==> config.mk <==
export PLATFORM = asap7
export DESIGN_NAME = alu_uart_interface
export DESIGN_NICKNAME = d
export VERILOG_FILES = /design/src/rtl/alu_uart_interface.sv
export SDC_FILE = /design/constraint.sdc
export NUM_CORES = 1
export LEC_CHECK = 0
export CAP_MARGIN = 10
export CORE_MARGIN = 2
export CORE_UTILIZATION = 45
export CORNER = WC
export DETAILED_ROUTE_END_ITERATION = 12
export DONT_BUFFER_PORTS = 1
export PLACE_DENSITY_LB_ADDON = 0.08
export SYNTH_ARGS = -nofsm -noshare
export SYNTH_HDL_FRONTEND = slang
export SYNTH_SLANG_ARGS = --single-unit
==> constraint.sdc <==
# times in ps, capacitances in fF
create_clock -name i_clk -period 330 [get_ports i_clk]
set_input_delay 0 -clock i_clk [delete_from_list [all_inputs] [get_ports i_clk]]
set_output_delay 0 -clock i_clk [all_outputs]
set_load 2 [all_outputs]
==> src/rtl/alu_uart_interface.sv <==
// -----------------------------------------------------------------------------
// alu_uart_interface
//
// Sequencing stage between a UART receiver, a combinational ALU and a UART
// transmitter. Three received bytes are collected in order (operand A,
// operand B, opcode) and held stable on the ALU inputs. One cycle later the
// ALU result is captured into the TX byte register, a one-cycle start pulse
// is issued, and the block then waits for transmit completion before it
// accepts the next operand A.
//
// Ports
//   i_clk          system clock, rising edge
//   i_reset        asynchronous, active-high reset
//   i_rx_data      received byte, valid while i_rx_done = 1
//   i_rx_done      one-cycle pulse, new byte on i_rx_data
//   i_alu_result   combinational ALU output
//   i_tx_done      one-cycle pulse, transmitter finished its byte
//   o_dato_A       registered operand A to the ALU
//   o_dato_B       registered operand B to the ALU
//   o_OP           registered opcode to the ALU (low NB_OP bits of byte 3)
//   o_tx_data      registered result byte to the transmitter
//   o_tx_start     one-cycle start pulse to the transmitter
//   o_busy         high while a result is being computed or sent
//
// state      | meaning
// -----------+------------------------------------------------------------
// WAIT_A     | idle, next received byte is operand A
// WAIT_B     | next received byte is operand B
// WAIT_OP    | next received byte is the opcode
// CALC       | ALU inputs settled, capture result into TX byte register
// SEND       | o_tx_start high for this single cycle
// WAIT_TX    | transmitter busy, hold everything until i_tx_done
// -----------------------------------------------------------------------------
module alu_uart_interface #(
  parameter int NB_DATA = 8,
  parameter int NB_OP   = 6
) (
  input  logic               i_clk,
  input  logic               i_reset,
  input  logic [NB_DATA-1:0] i_rx_data,
  input  logic               i_rx_done,
  input  logic [NB_DATA-1:0] i_alu_result,
  input  logic               i_tx_done,
  output logic [NB_DATA-1:0] o_dato_A,
  output logic [NB_DATA-1:0] o_dato_B,
  output logic [NB_OP-1:0]   o_OP,
  output logic [NB_DATA-1:0] o_tx_data,
  output logic               o_tx_start,
  output logic               o_busy
);

  typedef enum logic [2:0] {
    ST_WAIT_A  = 3'd0,
    ST_WAIT_B  = 3'd1,
    ST_WAIT_OP = 3'd2,
    ST_CALC    = 3'd3,
    ST_SEND    = 3'd4,
    ST_WAIT_TX = 3'd5
  } state_t;

  state_t             state_q,   state_d;
  logic [NB_DATA-1:0] dato_a_q,  dato_a_d;
  logic [NB_DATA-1:0] dato_b_q,  dato_b_d;
  logic [NB_OP-1:0]   op_q,      op_d;
  logic [NB_DATA-1:0] tx_data_q, tx_data_d;

  always_ff @(posedge i_clk or posedge i_reset) begin
    if (i_reset) begin
      state_q   <= ST_WAIT_A;
      dato_a_q  <= '0;
      dato_b_q  <= '0;
      op_q      <= '0;
      tx_data_q <= '0;
    end else begin
      state_q   <= state_d;
      dato_a_q  <= dato_a_d;
      dato_b_q  <= dato_b_d;
      op_q      <= op_d;
      tx_data_q <= tx_data_d;
    end
  end

  // Operand and opcode registers only move in the three receive states, so a
  // byte arriving while a result is in flight is simply lost and the ALU
  // inputs stay valid for the whole transmission.
  always_comb begin
    state_d   = state_q;
    dato_a_d  = dato_a_q;
    dato_b_d  = dato_b_q;
    op_d      = op_q;
    tx_data_d = tx_data_q;

    case (state_q)
      ST_WAIT_A: begin
        if (i_rx_done) begin
          dato_a_d = i_rx_data;
          state_d  = ST_WAIT_B;
        end
      end
      ST_WAIT_B: begin
        if (i_rx_done) begin
          dato_b_d = i_rx_data;
          state_d  = ST_WAIT_OP;
        end
      end
      ST_WAIT_OP: begin
        if (i_rx_done) begin
          op_d    = i_rx_data[NB_OP-1:0];
          state_d = ST_CALC;
        end
      end
      ST_CALC: begin
        // o_OP was updated on the previous edge; the ALU output now reflects it.
        tx_data_d = i_alu_result;
        state_d   = ST_SEND;
      end
      ST_SEND: begin
        state_d = ST_WAIT_TX;
      end
      ST_WAIT_TX: begin
        if (i_tx_done) begin
          state_d = ST_WAIT_A;
        end
      end
      default: begin
        state_d = ST_WAIT_A;
      end
    endcase
  end

  assign o_dato_A   = dato_a_q;
  assign o_dato_B   = dato_b_q;
  assign o_OP       = op_q;
  assign o_tx_data  = tx_data_q;
  assign o_tx_start = (state_q == ST_SEND);
  assign o_busy     = (state_q == ST_CALC) || (state_q == ST_SEND) ||
                      (state_q == ST_WAIT_TX);

endmodule
== Word level (Yosys, flattened, before mapping) ==
Cells that the tools add are included.

* Bits in registers: 33
* Output and inout bits: 32
* Word-level logic and storage cells: 26

* Equal/unequal tests: 9
* Multiplexer cells: 5
* Reduce and logical (&&, ||, !) cells: 7

{| class="wikitable"
|+ Operators by type and width
! operator !! number
|-
| 3-bit one-hot mux with 6 select lines || 1
|-
| 3-bit 2-to-1 mux || 4
|-
| 2-bit != test, second input constant || 4
|-
| 3-bit by 2-bit == test with 1-bit output, second input constant || 2
|-
| 3-bit == test, second input constant || 2
|-
| 2-bit AND reduction || 3
|-
| 4-bit AND reduction || 1
|-
| 3-bit by 1-bit == test with 1-bit output, second input constant || 1
|-
| 3-bit logical NOT || 1
|-
| 1-bit logical OR || 2
|}

== Depth between registers and ports, before layout ==
Gate-level depths: netlist of the first run.

* Depth after elaboration: 3
* Depth in mapped cells: 5

== Worst setup path before layout of the first run ==
No wires, ideal clock.

* Path kind: flip-flop to flip-flop
* From: reg state_q[1]
* To: reg tx_data_q[0] (netlist: o_tx_data[0])
* Setup time: 34.1 ps
* Arrival time: 273.7 ps
* Path slack: 22.1 ps
* Stages on the path, launching flop included: 5
* Period minus slack after synthesis: 307.9 ps
* Cell sequence: DFFASRHQNx1 INVx2 AND3x1 BUFx3 OA21x2

* Word-level cells in the longest chain between the ends: 1

{| class="wikitable"
|+ Ends and longest elaborated chain
! what !! line !! source
|-
| start: declaration || 61 || <nowiki>state_t state_q, state_d;</nowiki>
|-
| start signal: assignment || 75 || <nowiki>state_q <= state_d;</nowiki>
|-
| 3-bit by 2-bit == test with 1-bit output || 93 || <nowiki>case (state_q)</nowiki>
|-
| end signal: assignment || 79 || <nowiki>tx_data_q <= tx_data_d;</nowiki>
|-
| end: declaration || 65 || <nowiki>logic [NB_DATA-1:0] tx_data_q, tx_data_d;</nowiki>
|}

Every way passes these cells.
A chain may end at the register's enable or synchronous reset.

== Worst setup path in the final report of the first run ==
* From: reg state_q[2]
* To: out o_busy

* Word-level cells in the longest chain between the ends: 3
* Elaborated cells between the ends (all ways): 5
* Those cells by class: 3 x eq/ne; 2 x reduce/logical

{| class="wikitable"
|+ Ends and longest elaborated chain
! what !! line !! source
|-
| 3-bit by 2-bit == test with 1-bit output / 3-bit == test (equally long branches) || 136 || <nowiki>assign o_busy = (state_q == ST_CALC) || (state_q == ST_SEND) ||</nowiki>
|-
| 1-bit logical OR || 136 ||
|-
| 1-bit logical OR (*) || 136 ||
|-
| end: declaration || 49 || <nowiki>output logic o_busy</nowiki>
|}

Every way passes the cells marked *; elsewhere a longest branch is shown, timed or not.

==> flow_summary.json, run 1 <==
{
  "wl_m4_um": 56,
  "cts-root-buf": "BUFx2",
  "synth_top_area_share_pct": 53.3,
  "yosys.area.top_type": "DFFASRHQNx1",
  "cts_max_path_buffers": 2,
  "outcome": "completed",
  "p_sw_mw": 0.170,
  "critPathLaunchType": "register",
  "critPathKind": "register to primary output",
  "place_congestion": 0.536,
  "powerDensity_nw_per_um2": 14900,
  "wl_per_cell_um": 1.74,
  "fp.dieH_um": 11.2,
  "grt_max_degree": 34,
  "vias": 1819,
  "finalSetupViolCount": 0,
  "slowest_delay_ps": 116,
  "endpoint_kind": "primary output",
  "grt_pass1_wl_um": 842,
  "dpl.hpwl_um": 397,
  "max_cap_viol_count": 0,
  "power.total_mw": 0.465,
  "layout.nets": 276,
  "grt_pass1_vias": 1733,
  "initial_utilization_pct": 46.9,
  "viasPerCell": 5.89,
  "overflow": 0,
  "die_w_um": 11.2,
  "m2_length_um": 177,
  "fin_ws_ps": 6.10,
  "fill_cells": 277,
  "hold_class": "input port to register",
  "ir_drop_mv": 3.06,
  "drv_slew": 0,
  "dr.pass1.iters": 2,
  "syn_avg_cell_area_um2": 0.144,
  "ys_warn_count": 1,
  "dieArea_um2": 126,
  "final_core_util_pct": 62.2,
  "dpl_cell_area_um2": 26.0,
  "ys_seq_area_share_pct": 53.3,
  "htree_num_levels": 2,
  "ant_nets": 0,
  "io_pins": 52,
  "p_int_mw": 0.295,
  "rsz0062_at_grt": "yes",
  "p_seq_share_pct": 39.2,
  "ys_ff_latch": 33,
  "numCtsBuffers": 5,
  "final_cell_area_um2": 31.1,
  "multi_input_area_um2": 7.89,
  "dr.first_iter.drc_count": 37,
  "holdWs_ps": 6.36,
  "fin_crit_sh_pct": 98.2,
  "required_ps": 330,
  "numPortBuffers": 0,
  "drive_gt1_share_pct": 43.6,
  "tns_ps": 0,
  "clkLatencyLatePin_ps": 75,
  "path_cells": "BUFx3 -> AND3x4 -> AO21x1",
  "final.min_clock_period_ps": 324,
  "crit_fanout": 7,
  "mappedNetlistArea_um2": 23.5,
  "finClkSkew_ps": 7.53,
  "clkSinkCount": 33,
  "syn_inst": 163,
  "p_leak_nw": 289,
  "power.share.switching_pct": 36.5,
  "tightest_slew_ps": 222,
  "n_antenna_cell": 0,
  "ys_types": 23,
  "fmax_ghz": 3.09,
  "path_clk_slew_ps": 48,
  "synthTopCellsByArea": "DFFASRHQNx1 53%, OA21x2 11%, OR4x1 7.4%, INVx1 7.1%, BUFx6f 3.1%",
  "clockPowerShare_pct": 13.8,
  "area_delta_synth_final_pct": 32.8,
  "finalWirelength_um": 538,
  "worst_path_max_delay_cell": "DFFASRHQNx1",
  "drc": 0,
  "seqCellArea_um2": 12.5,
  "dp_cells": 245,
  "cts_tree": "built",
  "final_cells": 309,
  "hold_viol": 0,
  "grt_usage_pct": 5.21,
  "arrival_ps": 324,
  "max-slew-margin-rel_pct": 30.7,
  "dr_wl_m3_um": 271,
  "placementRows": 26,
  "pre_cts_ws_ps": 10.0,
  "coreArea_um2": 50.0,
  "pwr-share-comb_pct": 46.9
}
cells in the mapped netlist:
library cell  count
DFFASRHQNx1      33
OR4x1            17
OR3x1             2
BUFx3             3
OR2x2             3
BUFx6f            5
NOR2x1            1
INVx3             2
NAND2x1           6
AND4x2            2
NAND2x2           1
BUFx2             3
TIEHIx1           1
AND3x1            3
AOI21x1           6
AO21x1            1
INVx1            38
AND5x1            6
INVx2             2
OA21x2           25
AND2x2            1
AND4x1            1
OA211x2           1
power groups by stage:
stage                     Combinational (mW)  Sequential (mW)  Clock (mW)
after floorplan                        0.178            0.184           0
after global placement                 0.193            0.185           0
after detailed placement               0.195            0.186           0
after CTS                              0.211            0.183      0.0648
after global routing                   0.230            0.184      0.0674
final                                  0.218            0.182      0.0643
state kept, by name (all words and copies together) (netlist names):
signal	flops
o_OP	6
o_dato_A	8
o_dato_B	8
o_tx_data	8
state_q	3
critical path: cells and delay by family (launching register included):
kind                   cells  cell delay (ps)
AOI/OAI and AO/OA          1               45
buffers and inverters      1               46
DFF                        1              116
and+or+nand+nor            1               43
path summary, 6_finish.rpt:
kind                                    from           to  slack [ps]  cells after the start
min in group asynchronous            i_reset      o_OP[3]          20                      4
worst max register to register    state_q[2]  o_dato_A[7]          10                      4
max in group asynchronous            i_reset  o_dato_B[1]         251                      4
worst min register to register       o_OP[2]      o_OP[2]          83                      1
worst min-delay path            i_rx_data[7]  o_dato_A[7]           6                      4
worst max-delay path              state_q[2]       o_busy           6                      3
area by class of cell:
cell class                 instances  share of cell area (%)
inverter                          42                    6.27
clock buffer                       8                    2.72
sequential                        33                    40.2
timing repair buffer              65                    16.0
tie                               33                    4.63
multi-input combinational         76                    25.3
tap                               52                    4.87
repair_timing:
| item | CTS | global route |
|---|---|---|
| setup endpoints to repair | 2 | 2 |
| setup buffers | 1 | 8 |
| hold endpoints to repair | 66 | 0 |
| gates resized for setup | 5 | 3 |
| pin swaps | 1 | 2 |
| hold buffers | 47 | 0 |
routing by layer:
metal | global-route usage [%] | part of all wire, %
M7 | 0 | 0
M6 | 0 | 0
M5 | 1.85 | 5.9
M4 | 2.50 | 10
M3 | 11.3 | 50
M2 | 9.55 | 33
kinds of logic (layout without fill, tap and decap cells):
group / after synthesis / after routing / share of synthesized area [%]
other: 1 / 33 / 0.186
DFF: 33 / 33 / 53.3
AOI/OAI and AO/OA: 33 / 33 / 14.7
and+or+nand+nor: 43 / 43 / 18.4
buffers and inverters: 53 / 115 / 13.4
placed cells by master, fill, tap and decap left out:
cell	count
OA211x2	1
INVx2	2
INVx3	3
AOI21x1	6
BUFx2	66
DFFASRHQNx1	33
AND3x4	1
AND2x2	1
AND5x1	6
NAND2x2	1
OR4x1	17
BUFx3	1
OR2x2	3
BUFx4f	1
AND4x2	2
NAND2x1	6
BUFx6f	2
OR3x1	2
AND3x1	2
AND4x1	1
OA21x2	25
AO21x1	1
TIEHIx1	33
INVx1	37
NOR2x1	1
BUFx10	2
BUFx5	1
No activity file was read; power rests on OpenSTA's default activity.
==> run 2: changes to the inputs <==
==> constraint.sdc (replaced) <==
# times in ps, capacitances in fF
create_clock -name i_clk -period 300 [get_ports i_clk]
set_input_delay 0 -clock i_clk [delete_from_list [all_inputs] [get_ports i_clk]]
set_output_delay 0 -clock i_clk [all_outputs]
set_load 2 [all_outputs]
==> flow_summary.json, run 2 (synthesis gave the netlist of run 1 again) <==
{
  "die_w_um": 11.2,
  "endpoint_kind": "register",
  "r2r_cells": 4,
  "max_cap_viol_count": 0,
  "dieArea_um2": 126,
  "grt_pass1_wl_um": 852,
  "fin_ws_ps": -16.1,
  "wl_per_cell_um": 1.75,
  "final.min_clock_period_ps": 316,
  "rsz0062_at_grt": "yes",
  "finalSetupViolCount": 18,
  "slowest_delay_ps": 102,
  "fin_crit_sh_pct": 105,
  "drc": 0,
  "power.total_mw": 0.523,
  "p_leak_nw": 304,
  "dp_cells": 246,
  "path_clk_slew_ps": 47,
  "critPathKind": "register to register",
  "fill_cells": 279,
  "hold_class": "input port to register",
  "cts-root-buf": "BUFx2",
  "cts_tree": "built",
  "mostFrequentLayoutCell": "BUFx2",
  "path_cells": "BUFx6f -> BUFx6f -> AND4x2 -> OA21x2",
  "finalWirelength_um": 544,
  "viasPerCell": 5.75,
  "multi_input_area_um2": 8.16,
  "layout.nets": 277,
  "numCtsBuffers": 5,
  "area_delta_synth_final_pct": 35.6,
  "drive_gt1_share_pct": 44.6,
  "required_ps": 348,
  "finClkSkew_ps": 5.85,
  "vias": 1783,
  "overflow": 0,
  "holdPathStages": 4,
  "dr.first_iter.drc_count": 11,
  "ant_nets": 0,
  "dpl.hpwl_um": 396,
  "initial_utilization_pct": 46.9,
  "layout_common_cells": "58 x BUFx2, 37 x INVx1, 33 x DFFASRHQNx1, 33 x TIEHIx1, 25 x OA21x2",
  "numPortBuffers": 0,
  "io_pins": 52,
  "drv_slew": 0,
  "grt_pass1_vias": 1735,
  "violations": "setup timing",
  "clkSinkCount": 33,
  "crit_fanout": 15,
  "max-slew-margin-rel_pct": 32.4,
  "outcome": "complete, but fails checks",
  "grt_max_degree": 34,
  "fp.dieH_um": 11.2,
  "critPathLaunchType": "register",
  "ir_drop_mv": 3.03,
  "fmax_ghz": 3.16,
  "coreArea_um2": 50.0,
  "n_antenna_cell": 0,
  "arrival_ps": 364,
  "crit_top_cell": "BUFx6f",
  "seqCellArea_um2": 12.5,
  "htree_num_levels": 2,
  "powerDensity_nw_per_um2": 16500,
  "clkLatencyLatePin_ps": 74,
  "grt_usage_pct": 5.32,
  "cts_max_path_buffers": 2,
  "hold_viol": 0,
  "worst_path_max_delay_cell": "DFFASRHQNx1",
  "dr.pass1.iters": 2,
  "placementRows": 26,
  "tightest_slew_ps": 216,
  "place_congestion": 0.527,
  "final_cells": 310
}
## run 2: cell count changes in the layout (fill, tap and decap cells not counted)
cell,before,now
AND3x4,1,2
AND3x1,2,1
BUFx8,0,2
BUFx10,2,1
NAND2x2,1,2
BUFx4f,1,0
BUFx3,1,5
BUFx2,66,58
BUFx6f,2,6
OR4x1,17,16
OR4x2,0,1
## run 2: repair_timing
| action | in CTS | in global routing |
|---|---|---|
| setup endpoints to repair | 28 | 35 |
| pin swaps | 3 | 8 |
| endpoints found under the hold margin | 66 | 25 |
| gates cloned | 2 | 1 |
| gates resized for setup | 5 | 15 |
| hold buffers | 39 | 7 |
| setup buffers | 7 | 2 |
## run 2: power breakdown
group          internal (mW)  switching [mW]  leakage [nW]
logic                  0.114           0.136           202
clock network         0.0416          0.0325          15.6
registers              0.180          0.0194          86.8
total                  0.335           0.188           304
## run 2: layout make-up
class,instances,share of cell area (%)
flip-flops and latches,33,39.3
multi-input cells,77,25.7
repair buffers,65,16.6
inverters,42,6.14
well taps,52,4.77
tie cells,33,4.54
clock buffers,8,2.89
## run 2: path summary, 6_finish.rpt
| path | slack [ps] | startpoint | to |
|---|---|---|---|
| min | 7 | i_rx_data[6] | o_dato_A[6] |
| max in group asynchronous | 224 | i_reset | o_dato_B[7] |
| min in group asynchronous | 20 | i_reset | o_OP[3] |
| min reg2reg | 81 | o_OP[3] | o_OP[3] |
| max reg2reg | -16 | state_q[1] | o_dato_B[1] |
| max | -16 | state_q[1] | o_dato_B[1] |
## run 2: worst max-delay path: cells and delay by family, from the launching register on
kind	cells	cell delay, ps
compound gates	1	42
buf+inv	2	69
flops	1	102
simple gates	1	75
## run 2: per-stage QoR
stage | hold WS (ps) | worst slack (ps) | TNS (ps) | area (µm²) | utilization [%]
after floorplan | 14.8 | -7.86 | -93.8 | 24.9 | -
after global placement | 15.1 | -3.02 | -8.18 | 26.2 | 52.4
after detailed placement | 15.2 | -10.1 | -43.1 | 26.2 | 52.4
after CTS | -42.2 | -30.1 | -580 | 30.7 | 61.3
after global routing | 1.91 | -27.4 | -396 | 31.8 | 63.5
final | 7.16 | -16.1 | -232 | 31.8 | 63.5
## run 2: per-layer routing
layer,wire [µm],up-vias,global-route usage (%)
M2,170,952,9.68
M4,71,35,3.50
M6,0,0,0
M7,0,-,0
M1,-,687,-
M5,32,0,1.81
M3,269,109,11.0
==> run 3: changes to the inputs <==
--- a/config.mk
+++ b/config.mk
@@ -7,11 +7,13 @@
 export LEC_CHECK = 0
 export CAP_MARGIN = 10
 export CORE_MARGIN = 2
-export CORE_UTILIZATION = 45
+export CORE_UTILIZATION = 55
 export CORNER = WC
 export DETAILED_ROUTE_END_ITERATION = 12
 export DONT_BUFFER_PORTS = 1
+export GPL_TIMING_DRIVEN = 0
 export PLACE_DENSITY_LB_ADDON = 0.08
+export SETUP_SLACK_MARGIN = 5.0
 export SYNTH_ARGS = -nofsm -noshare
 export SYNTH_HDL_FRONTEND = slang
 export SYNTH_SLANG_ARGS = --single-unit
==> flow_summary.json, run 3 (synthesis gave the netlist of run 1 again) <==
{
  "finClkSkew_ps": 6.90,
  "final_cells": 311,
  "vias": 1988,
  "rrSetupSlack_ps": -34,
  "required_ps": 345,
  "initial_utilization_pct": 58.8,
  "fin_ws_ps": -33.6,
  "viasPerCell": 6.39,
  "layout.nets": 285,
  "p_leak_nw": 332,
  "numPortBuffers": 0,
  "crit_fanout": 6,
  "max_cap_viol_count": 0,
  "placementRows": 23,
  "finalWirelength_um": 617,
  "layout_common_cells": "56 x BUFx2, 37 x INVx1, 33 x DFFASRHQNx1, 33 x TIEHIx1, 25 x OA21x2",
  "final.min_clock_period_ps": 334,
  "numCtsBuffers": 5,
  "grt_pass1_wl_um": 909,
  "drive_gt1_share_pct": 45.7,
  "cts-root-buf": "BUFx2",
  "dr.first_iter.drc_count": 39,
  "finalSetupViolCount": 29,
  "dpl.hpwl_um": 398,
  "htree_num_levels": 2,
  "grt_pass1_vias": 1791,
  "hold_class": "input port to asynchronous set/reset pin",
  "place_congestion": 0.555,
  "ir_drop_mv": 6.85,
  "grt_usage_pct": 6.46,
  "arrival_ps": 379,
  "die_w_um": 10.5,
  "n_antenna_cell": 0,
  "fp.dieH_um": 10.5,
  "powerDensity_nw_per_um2": 16600,
  "outcome": "complete, but fails checks",
  "clkSinkCount": 33,
  "dieArea_um2": 111,
  "mostFrequentLayoutCell": "BUFx2",
  "rsz0062_at_grt": "yes",
  "grt_max_degree": 20,
  "cts_max_path_buffers": 2,
  "critPathKind": "register to register",
  "wl_per_cell_um": 1.98,
  "tns_ps": -539,
  "coreArea_um2": 39.9,
  "cts_tree": "built",
  "io_pins": 52,
  "dp_cells": 242,
  "final_core_util_pct": 82.6,
  "fill_cells": 168,
  "critPathLaunchType": "register",
  "area_delta_synth_final_pct": 40.5,
  "hold_viol": 0,
  "path_clk_slew_ps": 44,
  "endpoint_kind": "register",
  "fmax_ghz": 3.00,
  "ant_nets": 0,
  "fin_crit_sh_pct": 111,
  "drc": 0,
  "drv_slew": 0,
  "dr.pass1.iters": 3,
  "violations": "setup timing",
  "clkLatencyLatePin_ps": 74,
  "tightest_slew_ps": 92.5,
  "max-slew-margin-rel_pct": 71.1,
  "power.total_mw": 0.547,
  "overflow": 0
}
-- run 3: cell types whose count changed in the layout (fill, tap and decap cells not counted), sizes merged --
cell / delta
BUF: +7
-- run 3: final cells by class --
cell class / instances / area (µm²) / share of cell area [%]
Buffer: 9 / 1.34 / 4.07
Clock buffer: 7 / 0.612 / 1.86
Inverter: 42 / 1.95 / 5.93
Multi-Input combinational cell: 77 / 8.05 / 24.4
Sequential cell: 33 / 12.5 / 37.9
Tap cell: 46 / 1.34 / 4.07
Tie cell: 33 / 1.44 / 4.38
Timing Repair Buffer: 64 / 5.72 / 17.3
-- run 3: final timing paths --
| path | endpoint | depth (start not counted) | from |
|---|---|---|---|
| worst max-delay path | o_OP[0] | 6 | state_q[0] |
| max in group asynchronous | o_dato_B[2] | 5 | i_reset |
| worst min-delay path | o_OP[4] | 5 | i_reset |
| worst max register to register | o_OP[0] | 6 | state_q[0] |
| worst min register to register | o_OP[3] | 1 | o_OP[3] |
| min in group i_clk | o_dato_A[6] | 4 | i_rx_data[6] |
-- run 3: worst max-delay path: stages, from the launching register on --
cell and delay, ps:
DFFASRHQNx1 103, BUFx6f 38, INVx4 12, BUFx6f 26, OR4x1 68, BUFx6f 38, AOI21x1 19
-- run 3: what timing repair did --
item,CTS,global route
endpoints found under the hold margin,65,0
setup endpoints to repair,33,35
pin swaps,3,10
gates cloned,3,0
resized for setup,18,24
setup buffers,8,7
hold buffers,46,0
-- run 3: per-stage QoR --
stage	setup WS, ps	hold WS (ps)	instance area [µm²]
final	-33.6	7.84	33.0
after global routing	-37.1	2.08	33.0
after CTS	-30.4	5.32	31.7
after detailed placement	-28.8	1.34	26.4
after global placement	-25.2	15.1	26.2
after floorplan	-7.86	14.8	24.9
-- run 3: power by group --
part / switching (mW) / internal [mW]
registers: 0.0208 / 0.180
logic: 0.146 / 0.145
clock network: 0.0312 / 0.0246
total: 0.198 / 0.349
-- run 3: per-layer routing --
layer | vias to the layer above | global-route usage, % | share of wire (%) | wire, µm
M7 | - | 0 | 0 | 0
M2 | 1060 | 12.5 | 29 | 181
M5 | 0 | 3.41 | 7.1 | 44
M4 | 43 | 2.52 | 13 | 78
M6 | 0 | 0 | 0 | 0
M3 | 183 | 13.1 | 51 | 312
M1 | 702 | - | - | -
